This design was run with a modified .lib file in place of the original IHP SG13G2 PDK's. Gate delays, capacitances and power were changed (see the excerpt below), so these are not the results of the original IHP SG13G2. The PDK's .lef, .gds and wire RC files are unchanged.

<file path="src/rtl/rr_grant_pkg.sv">
// rtl/rr_grant_pkg.sv - shared constants and state type for the round-robin grant encoder
package rr_grant_pkg;

    localparam int N_REQ = 4;
    localparam int IDX_W = 2;
    localparam int CNT_W = 8;

    typedef enum logic {
        IDLE  = 1'b0,
        GRANT = 1'b1
    } state_t;

endpackage

</file>
<file path="src/rtl/rr_pick.sv">
// rtl/rr_pick.sv - combinational rotating-priority winner search over four requesters
module rr_pick
    import rr_grant_pkg::*;
(
    input  logic [N_REQ-1:0] req,
    input  logic [IDX_W-1:0] last,
    output logic             any,
    output logic [IDX_W-1:0] win
);

    logic [IDX_W-1:0] cand;

    // Scan from last+1 upward with natural 2-bit wrap; last itself is checked last
    always_comb begin
        any  = 1'b0;
        win  = '0;
        cand = '0;
        for (int k = 1; k <= N_REQ; k++) begin
            cand = last + IDX_W'(k);
            if (!any && req[cand]) begin
                any = 1'b1;
                win = cand;
            end
        end
    end

endmodule

</file>
<file path="src/rtl/rr_grant_encoder.sv">
// rtl/rr_grant_encoder.sv - round-robin arbiter producing registered grant index, valid and timeout pulse
module rr_grant_encoder
    import rr_grant_pkg::*;
#(
    parameter int TIMEOUT = 16
)
(
    input  logic             clk,
    input  logic             rst_n,
    input  logic [N_REQ-1:0] req,
    input  logic             done,
    output logic [IDX_W-1:0] gnt_idx,
    output logic             gnt_vld,
    output logic             timeout
);

    localparam logic [CNT_W-1:0] CNT_LAST = CNT_W'(TIMEOUT - 1);
    localparam logic [CNT_W-1:0] CNT_SAT  = CNT_W'(TIMEOUT);

    state_t           state;
    logic [IDX_W-1:0] last;
    logic [CNT_W-1:0] cnt;
    logic             pick_any;
    logic [IDX_W-1:0] pick_win;

    rr_pick u_pick (
        .req  (req),
        .last (last),
        .any  (pick_any),
        .win  (pick_win)
    );

    // Arbitration FSM: grant from IDLE, hold until done / request drop / hold limit,
    // then always pass through one IDLE cycle so the decoder never sees a live select change
    always_ff @(posedge clk or negedge rst_n) begin
        if (!rst_n) begin
            state   <= IDLE;
            gnt_idx <= '0;
            gnt_vld <= 1'b0;
            timeout <= 1'b0;
            last    <= IDX_W'(N_REQ - 1);
            cnt     <= '0;
        end else begin
            timeout <= 1'b0;
            case (state)
                IDLE: begin
                    if (pick_any) begin
                        gnt_idx <= pick_win;
                        gnt_vld <= 1'b1;
                        last    <= pick_win;
                        cnt     <= '0;
                        state   <= GRANT;
                    end
                end
                GRANT: begin
                    if (cnt != CNT_SAT) begin
                        cnt <= cnt + 1'b1;
                    end
                    // Voluntary release wins over expiry so a coincident done is not flagged
                    if (done || !req[gnt_idx]) begin
                        gnt_vld <= 1'b0;
                        state   <= IDLE;
                    end else if (cnt == CNT_LAST) begin
                        gnt_vld <= 1'b0;
                        timeout <= 1'b1;
                        state   <= IDLE;
                    end
                end
                default: begin
                    gnt_vld <= 1'b0;
                    state   <= IDLE;
                end
            endcase
        end
    end

endmodule
</file>
<file path="config.mk">
export PLATFORM = ihp-sg13g2
export DESIGN_NAME = rr_grant_encoder
export DESIGN_NICKNAME = d
export VERILOG_FILES = /design/src/rtl/rr_grant_pkg.sv /design/src/rtl/rr_pick.sv /design/src/rtl/rr_grant_encoder.sv
export SDC_FILE = /design/constraint.sdc
export NUM_CORES = 1
export LEC_CHECK = 0
export BUFFER_PORTS_ARGS = -buffer_cell sg13g2_buf_4
export CAP_MARGIN = 5
export CELL_PAD_IN_SITES_DETAIL_PLACEMENT = 1
export CELL_PAD_IN_SITES_GLOBAL_PLACEMENT = 1
export CORE_MARGIN = 20
export CORE_UTILIZATION = 30
export DETAILED_ROUTE_END_ITERATION = 16
export LIB_FILES = /design/modified/sg13g2_stdcell_typ_1p20V_25C.lib
export PLACE_DENSITY_LB_ADDON = 0.25
export REMOVE_ABC_BUFFERS = 1
export SYNTH_ARGS = -nofsm -noshare
export SYNTH_HDL_FRONTEND = slang
export SYNTH_SLANG_ARGS = --single-unit
</file>
<file path="constraint.sdc">
create_clock -name clk -period 1.2 [get_ports clk]
set_input_delay 0.06 -clock clk [delete_from_list [all_inputs] [get_ports clk]]
set_output_delay 0.06 -clock clk [all_outputs]
set_load 0.01 [all_outputs]
</file>
<file path="ihp-sg13g2_excerpts/config.mk">
# From ihp-sg13g2/config.mk (excerpt)
# A value set with ?= is a default, which the design's own settings replace.
export DONT_USE_CELLS += \
sg13g2_lgcp_1 \
sg13g2_sighold \
sg13g2_slgcp_1 \
sg13g2_dfrbp_2
export MIN_ROUTING_LAYER    ?= Metal2
export MAX_ROUTING_LAYER    ?= Metal5
</file>
<file path="ihp-sg13g2_excerpts/tech.lef">
# From ihp-sg13g2/lef/sg13g2_tech.lef (excerpt)
LAYER Metal2
  TYPE ROUTING ;
  DIRECTION VERTICAL ;
  PITCH 0.48 ;
  WIDTH 0.20 ;
END Metal2
LAYER Metal3
  TYPE ROUTING ;
  DIRECTION HORIZONTAL ;
  PITCH 0.42 ;
  WIDTH 0.20 ;
END Metal3
LAYER Metal4
  TYPE ROUTING ;
  DIRECTION VERTICAL ;
  PITCH 0.48 ;
  WIDTH 0.20 ;
END Metal4
LAYER Metal5
  TYPE ROUTING ;
  DIRECTION HORIZONTAL ;
  PITCH 0.42 ;
  WIDTH 0.20 ;
END Metal5
# From ihp-sg13g2/lef/sg13g2_stdcell.lef (excerpt)
SITE CoreSite
  CLASS CORE ;
  SIZE 0.48 BY 3.78 ;
END CoreSite
</file>
<file path="ihp-sg13g2_excerpts/setRC.tcl">
# From ihp-sg13g2/setRC.tcl (excerpt)
# kohm/um and pF/um, for estimates until the routed wires are extracted.
set_layer_rc -layer Metal2 -resistance 2.53519E-03 -capacitance 1.69121E-04
set_layer_rc -layer Metal3 -resistance 1.54329E-03 -capacitance 1.82832E-04
set_layer_rc -layer Metal4 -resistance 6.31424E-04 -capacitance 1.66454E-04
set_layer_rc -layer Metal5 -resistance 6.84051E-04 -capacitance 8.57431E-05
set_wire_rc -signal -resistance 2.07259E-03 -capacitance 1.73072E-04
set_wire_rc -clock -resistance 2.48603E-03 -capacitance 1.44812E-04
</file>
<file path="ihp-sg13g2_excerpts/modified/cells.lib">
/* modified .lib: these are not the original PDK's values */
/* Excerpt of the modified library that the flow read. Cells: for some kinds of gate, the type with
   the most instances after synthesis. Some cells of the worst setup path after layout are included.
   Some of that path's arcs have their delay table, with only the index points near the path's slews
   and loads. Of an arc's conditions, only those that set its delay on the path are kept. The other
   tables are samples, cut to their first index points. Everything else is left out. */
/* /design/modified/sg13g2_stdcell_typ_1p20V_25C.lib (modified) */
library (sg13g2_stdcell_typ_1p20V_25C) {
  delay_model : table_lookup;
  capacitive_load_unit (1,pf);
  leakage_power_unit : "1pW";
  time_unit : "1ns";
  voltage_unit : "1V";
  input_threshold_pct_fall : 50;
  input_threshold_pct_rise : 50;
  nom_voltage : 1.2;
  output_threshold_pct_fall : 50;
  output_threshold_pct_rise : 50;
  slew_lower_threshold_pct_fall : 20;
  slew_lower_threshold_pct_rise : 20;
  slew_upper_threshold_pct_fall : 80;
  slew_upper_threshold_pct_rise : 80;
  power_lut_template (POWER_7x7ds1) {
    variable_1 : input_transition_time;
    variable_2 : total_output_net_capacitance;
  }
  lu_table_template (TIMING_DELAY_7x7ds1) {
    variable_1 : input_net_transition;
    variable_2 : total_output_net_capacitance;
  }
  power_lut_template (passive_POWER_7x1ds1) {
    variable_1 : input_transition_time;
  }
  cell (sg13g2_a21o_1) {
    area : 12.7008;
    cell_leakage_power : 140.883;
    pin (X) {
      direction : "output";
      function : "((A1*A2)+B1)";
      timing () {
        related_pin : "A1";
        timing_sense : positive_unate;
        timing_type : combinational;
        cell_rise (TIMING_DELAY_7x7ds1) {
          index_1 ("0.0186, 0.0966");
          index_2 ("0.001, 0.0234, 0.039");
          values ( \
            "0.0613842, 0.11511, 0.148559", \
            "0.0886487, 0.142469, 0.175903" \
          );
        }
      }
    }
    pin (A1) {
      direction : "input";
      capacitance : 0.00217406;
    }
    pin (A2) {
      direction : "input";
      capacitance : 0.00224587;
    }
    pin (B1) {
      direction : "input";
      capacitance : 0.0021053;
    }
  }
  cell (sg13g2_and3_1) {
    area : 12.7008;
    cell_leakage_power : 115.863;
    pin (X) {
      direction : "output";
      function : "(A*B*C)";
    }
    pin (A) {
      direction : "input";
      capacitance : 0.00192715;
    }
    pin (B) {
      direction : "input";
      capacitance : 0.00191095;
    }
    pin (C) {
      direction : "input";
      capacitance : 0.00191708;
    }
  }
  cell (sg13g2_and4_2) {
    area : 16.3296;
    pin (X) {
      direction : "output";
      function : "(A*B*C*D)";
      timing () {
        related_pin : "D";
        timing_sense : positive_unate;
        timing_type : combinational;
        cell_rise (TIMING_DELAY_7x7ds1) {
          index_1 ("0.0186, 0.0966");
          index_2 ("0.001, 0.0468, 0.078");
          values ( \
            "0.16127, 0.256263, 0.301864", \
            "0.188736, 0.284087, 0.329989" \
          );
        }
      }
    }
    pin (A) {
      direction : "input";
      capacitance : 0.00180399;
    }
    pin (B) {
      direction : "input";
      capacitance : 0.00189436;
    }
    pin (C) {
      direction : "input";
      capacitance : 0.0018927;
    }
    pin (D) {
      direction : "input";
      capacitance : 0.0018978;
    }
  }
  cell (sg13g2_buf_8) {
    area : 23.5872;
    cell_leakage_power : 533.371;
    pin (X) {
      direction : "output";
      function : "A";
      timing () {
        related_pin : "A";
        timing_sense : positive_unate;
        timing_type : combinational;
        cell_rise (TIMING_DELAY_7x7ds1) {
          index_1 ("0.0186, 0.0966, 0.174");
          index_2 ("0.001, 0.1872");
          values ( \
            "0.0419028, 0.0965332", \
            "0.0702589, 0.125771", \
            "0.088707, 0.145692" \
          );
        }
      }
    }
    pin (A) {
      direction : "input";
      capacitance : 0.00556776;
    }
  }
  cell (sg13g2_dfrbpq_1) {
    area : 48.9888;
    cell_leakage_power : 347.151;
    pin (Q) {
      direction : "output";
      function : "IQ";
    }
    pin (CLK) {
      direction : "input";
      capacitance : 0.00232653;
      internal_power () {
        rise_power (passive_POWER_7x1ds1) {
          index_1 ("0.0186, 0.0966, 0.174");
          values ( \
            "0.0128143, 0.0123662, 0.0123968" \
          );
        }
      }
    }
    pin (D) {
      direction : "input";
      capacitance : 0.00119248;
    }
    pin (RESET_B) {
      direction : "input";
      capacitance : 0.00427279;
    }
    ff (IQ,IQN) {
      clear : "RESET_B'";
      clocked_on : "CLK";
      next_state : "D";
    }
  }
  cell (sg13g2_dfrbpq_2) {
    area : 50.8032;
    pin (Q) {
      direction : "output";
      function : "IQ";
      timing () {
        related_pin : "CLK";
        timing_sense : non_unate;
        timing_type : rising_edge;
        cell_rise (TIMING_DELAY_7x7ds1) {
          index_1 ("0.0186, 0.0966");
          index_2 ("0.001, 0.0468");
          values ( \
            "0.224422, 0.320588", \
            "0.274738, 0.370892" \
          );
        }
      }
    }
    pin (CLK) {
      direction : "input";
      capacitance : 0.00233441;
    }
    pin (D) {
      direction : "input";
      capacitance : 0.00119556;
    }
    pin (RESET_B) {
      direction : "input";
      capacitance : 0.0043098;
    }
    ff (IQ,IQN) {
      clear : "RESET_B'";
      clocked_on : "CLK";
      next_state : "D";
    }
  }
  cell (sg13g2_inv_1) {
    area : 5.4432;
    cell_leakage_power : 47.8824;
    pin (Y) {
      direction : "output";
      function : "!(A)";
      timing () {
        related_pin : "A";
        timing_sense : negative_unate;
        timing_type : combinational;
        cell_rise (TIMING_DELAY_7x7ds1) {
          index_1 ("0.0186, 0.0966, 0.174");
          index_2 ("0.001, 0.0234, 0.039");
          values ( \
            "0.0267341, 0.110366, 0.166578", \
            "0.0517834, 0.165593, 0.224045", \
            "0.0642971, 0.209339, 0.274608" \
          );
        }
      }
    }
    pin (A) {
      direction : "input";
      capacitance : 0.00212191;
    }
  }
  cell (sg13g2_mux2_1) {
    area : 18.144;
    cell_leakage_power : 206.925;
    pin (X) {
      direction : "output";
      function : "(!S*A0)+(S*A1)";
      timing () {
        related_pin : "A0";
        timing_sense : positive_unate;
        timing_type : combinational;
        cell_rise (TIMING_DELAY_7x7ds1) {
          index_1 ("0.0186, 0.0966");
          index_2 ("0.001, 0.0234, 0.039");
          values ( \
            "0.1112, 0.2106, 0.27308", \
            "0.161187, 0.261055, 0.32367" \
          );
        }
      }
    }
    pin (A0) {
      direction : "input";
      capacitance : 0.00266933;
    }
    pin (A1) {
      direction : "input";
      capacitance : 0.00276923;
    }
    pin (S) {
      direction : "input";
      capacitance : 0.0048483;
    }
  }
  cell (sg13g2_nand3_1) {
    area : 9.072;
    cell_leakage_power : 45.3361;
    pin (Y) {
      direction : "output";
      function : "!(A*B*C)";
      internal_power () {
        related_pin : "C";
        rise_power (POWER_7x7ds1) {
          index_1 ("0.0186, 0.0966, 0.174");
          index_2 ("0.001, 0.0234, 0.039");
          values ( \
            "0.00274748, 0.0027614, 0.00271512", \
            "0.00249945, 0.00263676, 0.00262998", \
            "0.00256941, 0.00257087, 0.002608" \
          );
        }
      }
    }
    pin (A) {
      direction : "input";
      capacitance : 0.00215983;
    }
    pin (B) {
      direction : "input";
      capacitance : 0.00225712;
    }
    pin (C) {
      direction : "input";
      capacitance : 0.00223438;
    }
  }
  cell (sg13g2_nand4_1) {
    area : 10.8864;
    pin (Y) {
      direction : "output";
      function : "!(A*B*C*D)";
      timing () {
        related_pin : "B";
        timing_sense : negative_unate;
        timing_type : combinational;
        cell_fall (TIMING_DELAY_7x7ds1) {
          index_1 ("0.0186, 0.0966, 0.174");
          index_2 ("0.001, 0.0234");
          values ( \
            "0.0968636, 0.338909", \
            "0.132062, 0.382466", \
            "0.157129, 0.423769" \
          );
        }
      }
    }
    pin (A) {
      direction : "input";
      capacitance : 0.00215327;
    }
    pin (B) {
      direction : "input";
      capacitance : 0.00225775;
    }
    pin (C) {
      direction : "input";
      capacitance : 0.0022718;
    }
    pin (D) {
      direction : "input";
      capacitance : 0.00224951;
    }
  }
  cell (sg13g2_nor2b_1) {
    area : 9.072;
    cell_leakage_power : 91.1806;
    pin (Y) {
      direction : "output";
      function : "!(A+!B_N)";
      timing () {
        related_pin : "A";
        timing_sense : negative_unate;
        timing_type : combinational;
        cell_rise (TIMING_DELAY_7x7ds1) {
          index_1 ("0.0186, 0.0966, 0.174");
          index_2 ("0.001, 0.0234");
          values ( \
            "0.0342623, 0.163045", \
            "0.0565065, 0.197259", \
            "0.0684978, 0.229698" \
          );
        }
      }
    }
    pin (A) {
      direction : "input";
      capacitance : 0.00283578;
    }
    pin (B_N) {
      direction : "input";
      capacitance : 0.00219795;
    }
  }
  cell (sg13g2_o21ai_1) {
    area : 9.072;
    cell_leakage_power : 55.7216;
    pin (Y) {
      direction : "output";
      function : "!((A1+A2)*B1)";
      timing () {
        related_pin : "A2";
        timing_sense : negative_unate;
        timing_type : combinational;
        cell_rise (TIMING_DELAY_7x7ds1) {
          index_1 ("0.0186, 0.0966, 0.174");
          index_2 ("0.001, 0.0234");
          values ( \
            "0.0713502, 0.263964", \
            "0.107235, 0.30743", \
            "0.132421, 0.34989" \
          );
        }
      }
      internal_power () {
        related_pin : "B1";
        rise_power (POWER_7x7ds1) {
          index_1 ("0.0186, 0.0966, 0.174");
          index_2 ("0.001, 0.0234");
          values ( \
            "0.00146722, 0.00191215", \
            "0.00133435, 0.00170767", \
            "0.00146281, 0.00158234" \
          );
        }
      }
    }
    pin (A1) {
      direction : "input";
      capacitance : 0.00337155;
    }
    pin (A2) {
      direction : "input";
      capacitance : 0.0033406;
    }
    pin (B1) {
      direction : "input";
      capacitance : 0.00320963;
    }
  }
  cell (sg13g2_or2_1) {
    area : 9.072;
    cell_leakage_power : 65.4901;
    pin (X) {
      direction : "output";
      function : "(A+B)";
      timing () {
        related_pin : "A";
        timing_sense : positive_unate;
        timing_type : combinational;
        cell_rise (TIMING_DELAY_7x7ds1) {
          index_1 ("0.0186, 0.0966, 0.174");
          index_2 ("0.001, 0.0234, 0.039");
          values ( \
            "0.0631307, 0.137022, 0.185667", \
            "0.104754, 0.179231, 0.227936", \
            "0.131597, 0.207048, 0.255706" \
          );
        }
      }
    }
    pin (A) {
      direction : "input";
      capacitance : 0.00222187;
    }
    pin (B) {
      direction : "input";
      capacitance : 0.00206741;
    }
  }
  cell (sg13g2_xor2_1) {
    area : 14.5152;
    cell_leakage_power : 77.6231;
    pin (X) {
      direction : "output";
      function : "(A^B)";
      timing () {
        related_pin : "B";
        timing_sense : positive_unate;
        timing_type : combinational;
        when : "!A";
        cell_fall (TIMING_DELAY_7x7ds1) {
          index_1 ("0.0966, 0.174");
          index_2 ("0.001, 0.0234, 0.039");
          values ( \
            "0.118909, 0.185006, 0.222628", \
            "0.141439, 0.209199, 0.247272" \
          );
        }
      }
    }
    pin (A) {
      direction : "input";
      capacitance : 0.00517074;
    }
    pin (B) {
      direction : "input";
      capacitance : 0.00462205;
    }
  }
}
</file>
The following results are with the modified .lib, not the original.
* After elaboration in Yosys (flattened, before gate mapping) *
Index checks and enable logic that the tools add are counted.

storage, ports and cells
  flip-flop bits (word level) = 15
  output and inout bits = 4
  word-level logic and storage cells = 64

operators by class
  $add $sub $neg = 4
  $lt $le $gt $ge = 5
  equal/unequal tests = 5
  mux-type cells = 32
  bitwise operators = 1
  reductions and logical operators = 11

operator list
  operator             count
  $mux 1               18
  $mux 8               2
  $pmux 8 s2           1
  $lt 2x3->1 const B   5
  $bmux 1 s2           5
  $add 8x1->8 const B  1
  $eq 8x4->1 const B   1
  $mux 2               4
  $ne 8x5->1 const B   1
  $reduce_and 2->1     3
  $add 2x2->2 const B  2
  $logic_not 1->1      4
  $pmux 1 s2           2
  $logic_and 1x1->1    3
  $ne 3x1->1 const B   1
  $add 2x1->2 const B  1
  $ne 2x1->1 const B   1
  $ne 2x2->1 const B   1
  $logic_or 1x1->1     1
  $not 1->1            1

* Depth between registers and ports, before layout *
  word-level depth = 15
  gate-level depth with buffers = 6
  depth with buffers taken out = 4

* Modules after synthesis *
A second synthesis with hierarchy kept.

second synthesis, totals
  cells, all modules = 97
  area total of the unflattened synthesis = 1611.1 um^2

modules (own cells, without submodules)
  module            instances  cells each  area an instance (um^2)  seq. area each (um^2)
  rr_grant_encoder  1          82          1462.4                   734.8
  rr_pick           1          15          148.7                    0.0

* Worst setup path before layout *
OpenSTA, ideal clock, no wires.

  path type = flip-flop to flip-flop
  start = register cnt[2]
  end = register cnt[7]
  library setup time = 0.176 ns
  data arrival time = 0.860 ns
  slack = 0.164 ns
  stages on the path, launching flop included = 6
  cell sequence = dfrbpq_1 -> and4_1 -> buf_8 -> nand4_1 -> xor2_1 -> o21ai_1

between the ends
  longest elaborated chain between the ends = 3
  elaborated cells between the ends (all ways) = 6
  those cells by class = 1 x add/sub; 2 x eq/ne; 2 x mux; 1 x reduce/logical

ends and longest elaborated chain
  what                                            line                                            RTL
  start: declaration                              rr_grant_encoder.sv:22                          logic [CNT_W-1:0] cnt;
  start signal: assignment                        rr_grant_encoder.sv:57                          cnt <= cnt + 1'b1;
  $add 8x1->8 or $ne 8x5->1 (tied branches)       rr_grant_encoder.sv:57, rr_grant_encoder.sv:56
  $mux 8 or $ne 2x1->1 (tied branches)            -
  $pmux 8 s2 or $reduce_and 2->1 (tied branches)  -

Parallel ways exist; a longest one is shown, timed or not. The select of a mux whose other input is x is not followed.
A chain may end at the register's enable or synchronous reset.

* Final worst setup path *
  start = register cnt[3]
  end = register cnt[7]

The elaborated chain is that of the path after synthesis.

* The excerpt's cells in the synthesized netlist *
cells by type
  cell type                      count  area (um^2)
  dfrbpq_1                       15     734.8
  o21ai_1                        10     90.7
  nand3_1                        9      81.6
  nor2b_1                        6      54.4
  xor2_1                         5      72.6
  a21o_1                         4      50.8
  inv_1                          4      21.8
  or2_1                          3      27.2
  buf_8                          2      47.2
  mux2_1                         2      36.3
  and3_1                         2      25.4
  nand4_1                        1      10.9
  types not in the excerpt (13)  25     264.8
  all cells                      88     1518.6

* Cell delays on the worst setup path of the routed design *
With extracted wires. A load is pins plus wire; the timer also models wire resistance, so a delay can differ from the table's value at that load.

launch
  path type = flip-flop to flip-flop
  clock arrival at the launching flip-flop = 0.1281 ns

arcs
  cell type  pins      edge in and out  input wire delay (ns)  slew at the input (ns)  output load (pF)  cell delay (ns)  arrival at the output (ns)
  dfrbpq_2   CLK to Q  rise to rise     0.0000                 0.0268                  0.0175            0.2642           0.3923
  and4_2     D to X    rise to rise     0.0002                 0.0646                  0.0187            0.2141           0.6066
  nand4_1    B to Y    rise to fall     0.0002                 0.0676                  0.0050            0.1630           0.7699
  xor2_1     B to X    fall to fall     0.0000                 0.1483                  0.0055            0.1473           0.9172
  o21ai_1    A2 to Y   fall to rise     0.0001                 0.0765                  0.0023            0.1092           1.0265

end of the path
  data arrival time = 1.0265 ns
  data required time = 1.1478 ns
  slack = 0.1212 ns

The following results are with the modified .lib, not the original.
==> flow_summary.html <==
<table>
<tr><th>Metric</th><th>Value</th></tr>
<tr><th colspan="2">Outcome</th></tr>
<tr><td>Outcome</td><td>finished clean</td></tr>
<tr><th colspan="2">Finish</th></tr>
<tr><td>Proportion of layout cells with a drive suffix above 1</td><td>18.2%</td></tr>
<tr><td>Net count, final</td><td>118</td></tr>
<tr><td>Final core area utilization</td><td>36.6%</td></tr>
<tr><td>Total of fill cells in the finished design</td><td>345</td></tr>
<tr><td>Number of antenna diodes</td><td>0</td></tr>
<tr><td>Relative area change from synthesis to final layout</td><td>15.8%</td></tr>
<tr><th colspan="2">Setup path</th></tr>
<tr><td>Kind of end point of the critical path</td><td>register</td></tr>
<tr><td>Category of the worst setup path launch point</td><td>register</td></tr>
<tr><td>Ordered list of cells on the worst path</td><td>and4_2, nand4_1, xor2_1, o21ai_1</td></tr>
<tr><td>Maximum fanout along the worst path</td><td>5</td></tr>
<tr><td>Crit path max-delay cell type</td><td>sg13g2_dfrbpq_2</td></tr>
<tr><td>Endpoint arrival time on the critical path</td><td>1030 ps</td></tr>
<tr><td>Worst setup path startpoint</td><td>cnt[3]</td></tr>
<tr><td>R2r startpoint</td><td>cnt[3]</td></tr>
<tr><td>Critical path required time</td><td>1150 ps</td></tr>
<tr><td>Setup Crit Path Kind</td><td>reg2reg</td></tr>
<tr><td>Critical path buffers and inverters</td><td>0</td></tr>
<tr><td>Max incr delay on CP</td><td>260 ps</td></tr>
<tr><td>Worst path top cell family by delay</td><td>simple AND/OR/NAND/NOR gates</td></tr>
<tr><th colspan="2">Pwr</th></tr>
<tr><td>Max VDD drop</td><td>5.75 mV</td></tr>
<tr><td>Clock network fraction of total power</td><td>15.0%</td></tr>
<tr><td>Net switching component of the power</td><td>379 uW</td></tr>
<tr><td>PD cells</td><td>1010 nW/um^2</td></tr>
<tr><td>Design Power</td><td>1.78 mW</td></tr>
<tr><td>Seq pwr share</td><td>61.5%</td></tr>
<tr><td>Cell-internal power</td><td>1.40 mW</td></tr>
<tr><td>Combinational share of power</td><td>23.5%</td></tr>
<tr><td>Leakage power summed over all cells</td><td>105 nW</td></tr>
<tr><td>Switching fraction of total power</td><td>21.3%</td></tr>
<tr><th colspan="2">CTS</th></tr>
<tr><td>CTS tree</td><td>done</td></tr>
<tr><td>Post-CTS repair timing setup buffer count</td><td>0</td></tr>
<tr><td>Clock-pin transition on the worst setup and hold timing paths</td><td>30 ps</td></tr>
<tr><td>Clock insertion delay at the later pin of the skew report</td><td>130 ps</td></tr>
<tr><td>Inserted Clock Buffers</td><td>5</td></tr>
<tr><td>Library cell used as clock root buffer</td><td>sg13g2_buf_4</td></tr>
<tr><td>H-tree depth reported by CTS</td><td>2</td></tr>
<tr><td>Maximum clock insertion buffer count</td><td>2</td></tr>
<tr><td>Clk sink count</td><td>15</td></tr>
<tr><td>Count of hold-fix buffers inserted at cts</td><td>0</td></tr>
<tr><td>Post-cts repair resize count</td><td>0</td></tr>
<tr><th colspan="2">Synthesis</th></tr>
<tr><td>Post-synth design cell area</td><td>1520 sq um</td></tr>
<tr><td>Register area share after synthesis</td><td>48.4%</td></tr>
<tr><td>Dominant register cell in the synthesized netlist</td><td>sg13g2_dfrbpq_1</td></tr>
<tr><td>Synthesized instance count</td><td>88</td></tr>
<tr><td>Seq cells post-synth</td><td>15</td></tr>
<tr><td>Cell variety after synth</td><td>25</td></tr>
<tr><td>Warnings, synthesis</td><td>1</td></tr>
<tr><td>Mapped Avg Cell Area</td><td>17.3 sq um</td></tr>
<tr><th colspan="2">Run</th></tr>
<tr><td>Number of max-capacitance violations reported</td><td>0</td></tr>
<tr><th colspan="2">Floorplanning</th></tr>
<tr><td>Overall die width</td><td>111 microns</td></tr>
<tr><td>Row count</td><td>18</td></tr>
<tr><td>Die footprint</td><td>12400 sq um</td></tr>
<tr><td>Initial core utilization</td><td>31.6%</td></tr>
<tr><td>I/O pin count</td><td>11</td></tr>
<tr><td>Number of well taps</td><td>0</td></tr>
<tr><td>Area of the core</td><td>4800 sq um</td></tr>
<tr><td>Vertical die dimension</td><td>111 microns</td></tr>
<tr><th colspan="2">Place</th></tr>
<tr><td>DP HPWL</td><td>2150 microns</td></tr>
<tr><td>Number of I/O port buffers</td><td>10</td></tr>
<tr><td>Worst slack at placement</td><td>77.8 ps</td></tr>
<tr><td>Gpl congestion</td><td>0.516</td></tr>
<tr><th colspan="2">GRT</th></tr>
<tr><td>Number of global-route vias before repair</td><td>778</td></tr>
<tr><td>Total global routing overflow</td><td>0</td></tr>
<tr><td>GRT Util Overall</td><td>3.55%</td></tr>
<tr><td>Global-route wire length before repair</td><td>4690 microns</td></tr>
<tr><td>Initial antenna violation count</td><td>0</td></tr>
<tr><td>Pin count of the biggest net entering global routing</td><td>9</td></tr>
<tr><th colspan="2">Detailed routing</th></tr>
<tr><td>First drt pass iteration count</td><td>4</td></tr>
<tr><td>Overall via count from detail_route</td><td>689</td></tr>
<tr><td>Per-cell routed wire length</td><td>25.4 microns</td></tr>
<tr><td>Number of remaining DRC errors</td><td>0</td></tr>
<tr><td>Antenna Violating Nets Remaining</td><td>0</td></tr>
<tr><td>Detailed Route Iter0 Violations</td><td>55</td></tr>
<tr><td>Overall routed net length</td><td>2790 microns</td></tr>
<tr><td>DR vias/cell</td><td>6.26</td></tr>
<tr><th colspan="2">STA</th></tr>
<tr><td>Worst slew margin</td><td>92.8%</td></tr>
<tr><td>Setup repair after global routing missed its margin</td><td>false</td></tr>
<tr><td>Count of final max-slew check failures</td><td>0</td></tr>
<tr><td>Setup violation total in the final timing report</td><td>0</td></tr>
<tr><td>Worst hold margin</td><td>142 ps</td></tr>
<tr><td>Number of max-fanout violations in the final report</td><td>0</td></tr>
<tr><td>Final worst-path setup slack</td><td>121 ps</td></tr>
<tr><td>Final critical delay including setup and external delays</td><td>1080 ps</td></tr>
<tr><td>Final worst clock skew</td><td>2.99 ps</td></tr>
<tr><td>Count of endpoints failing hold in the final timing report</td><td>0</td></tr>
<tr><td>Setup TNS</td><td>0 ps</td></tr>
<tr><td>Final worst-path cycle share</td><td>89.9%</td></tr>
<tr><td>Maximum operating frequency</td><td>927 MHz</td></tr>
<tr><td>Transition at the pin with the smallest max-transition slack</td><td>181 ps</td></tr>
<tr><th colspan="2">Min path</th></tr>
<tr><td>Worst hold-check path type</td><td>in2async</td></tr>
</table>
-- path summary, 6_finish.rpt --
| check | slack, ps | cells after the start | to |
|---|---|---|---|
| max | 120 | 4 | cnt[7] |
| min | 140 | 1 | cnt[4] |
| max reg2reg | 120 | 4 | cnt[7] |
| min reg2reg | 390 | 2 | gnt_vld |
| max in group asynchronous | 890 | 2 | cnt[2] |
| min in group clk | 160 | 3 | gnt_idx[0] |
-- state kept, by name, indices dropped and copies added (netlist names) --
register,flops
cnt,8
timeout,1
state,1
gnt_vld,1
gnt_idx,2
last,2
-- cells in the mapped netlist, drive strengths merged (3+ instances only) --
library cell / number / area (sq um)
nand2: 7 / 50.8
nor2b: 6 / 54.4
nand3: 9 / 81.6
dfrbpq: 15 / 735
inv: 4 / 21.8
a21oi: 3 / 27.2
or2: 4 / 38.1
o21ai: 10 / 90.7
buf: 4 / 68.9
a21o: 4 / 50.8
xor2: 5 / 72.6
-- per-layer routing --
layer   share of wire (%)  routed length, microns  GRT usage (%)  vias up
Metal5                  0                       0              0        -
Metal4                1.8                      51              0        0
Metal3                 43                    1220           5.52       13
Metal2                 55                    1530           9.16      310
Metal1                  -                       -              -      366
-- placed cells by master, fill, tap and decap left out, drive strengths merged, types with 2 or more instances in the layout --
master	netlist	final
or2	4	4
inv	4	4
and2	2	2
dfrbpq	15	15
and3	2	2
a21o	4	4
xnor2	2	2
mux2	2	2
xor2	5	5
nand3	9	9
a22oi	2	2
a221oi	2	2
nor4	2	2
o21ai	10	10
nand2	7	7
buf	4	26
nor2b	6	6
a21oi	3	3
-- power by group through the flow --
stage / sequential, mW / clock [mW] / combinational, mW
after floorplan: 1.10 / 0 / 0.230
after global placement: 1.09 / 0 / 0.408
after detailed placement: 1.10 / 0 / 0.420
after CTS: 1.09 / 0.277 / 0.425
after global routing: 1.10 / 0.301 / 0.471
final: 1.09 / 0.266 / 0.418
-- metrics by stage --
step,instances,cell area [sq um]
floorplan,84,1450
finish,110,1760
CTS,110,1750
detailed placement,104,1670
global placement,104,1670
global route,110,1760
-- layout make-up --
| cell class | instances | area (sq um) | share of cell area (%) |
|---|---|---|---|
| multi-input combinational | 65 | 695 | 39.5 |
| clock buffer | 6 | 87.1 | 4.95 |
| sequential | 15 | 737 | 41.9 |
| timing repair buffer | 20 | 218 | 12.4 |
| inverter | 4 | 21.8 | 1.24 |
-- cell families (layout without fill, tap and decap cells) --
kind of cell / after synthesis / in the layout / share of synthesized area (%)
AO/OA/AOI/OAI: 21 / 21 / 14.5
XOR/XNOR: 7 / 7 / 6.69
buffers and inverters: 8 / 30 / 5.97
flip-flops: 15 / 15 / 48.4
multiplexers: 2 / 2 / 2.39
AND/OR/NAND/NOR: 35 / 35 / 22.1
-- worst register-to-register path: stages, from the launching register on --
cell             delay (ps)
sg13g2_dfrbpq_2         260
sg13g2_and4_2           210
sg13g2_nand4_1          160
sg13g2_xor2_1           150
sg13g2_o21ai_1          110
No activity file was read; power rests on OpenSTA's default activity.
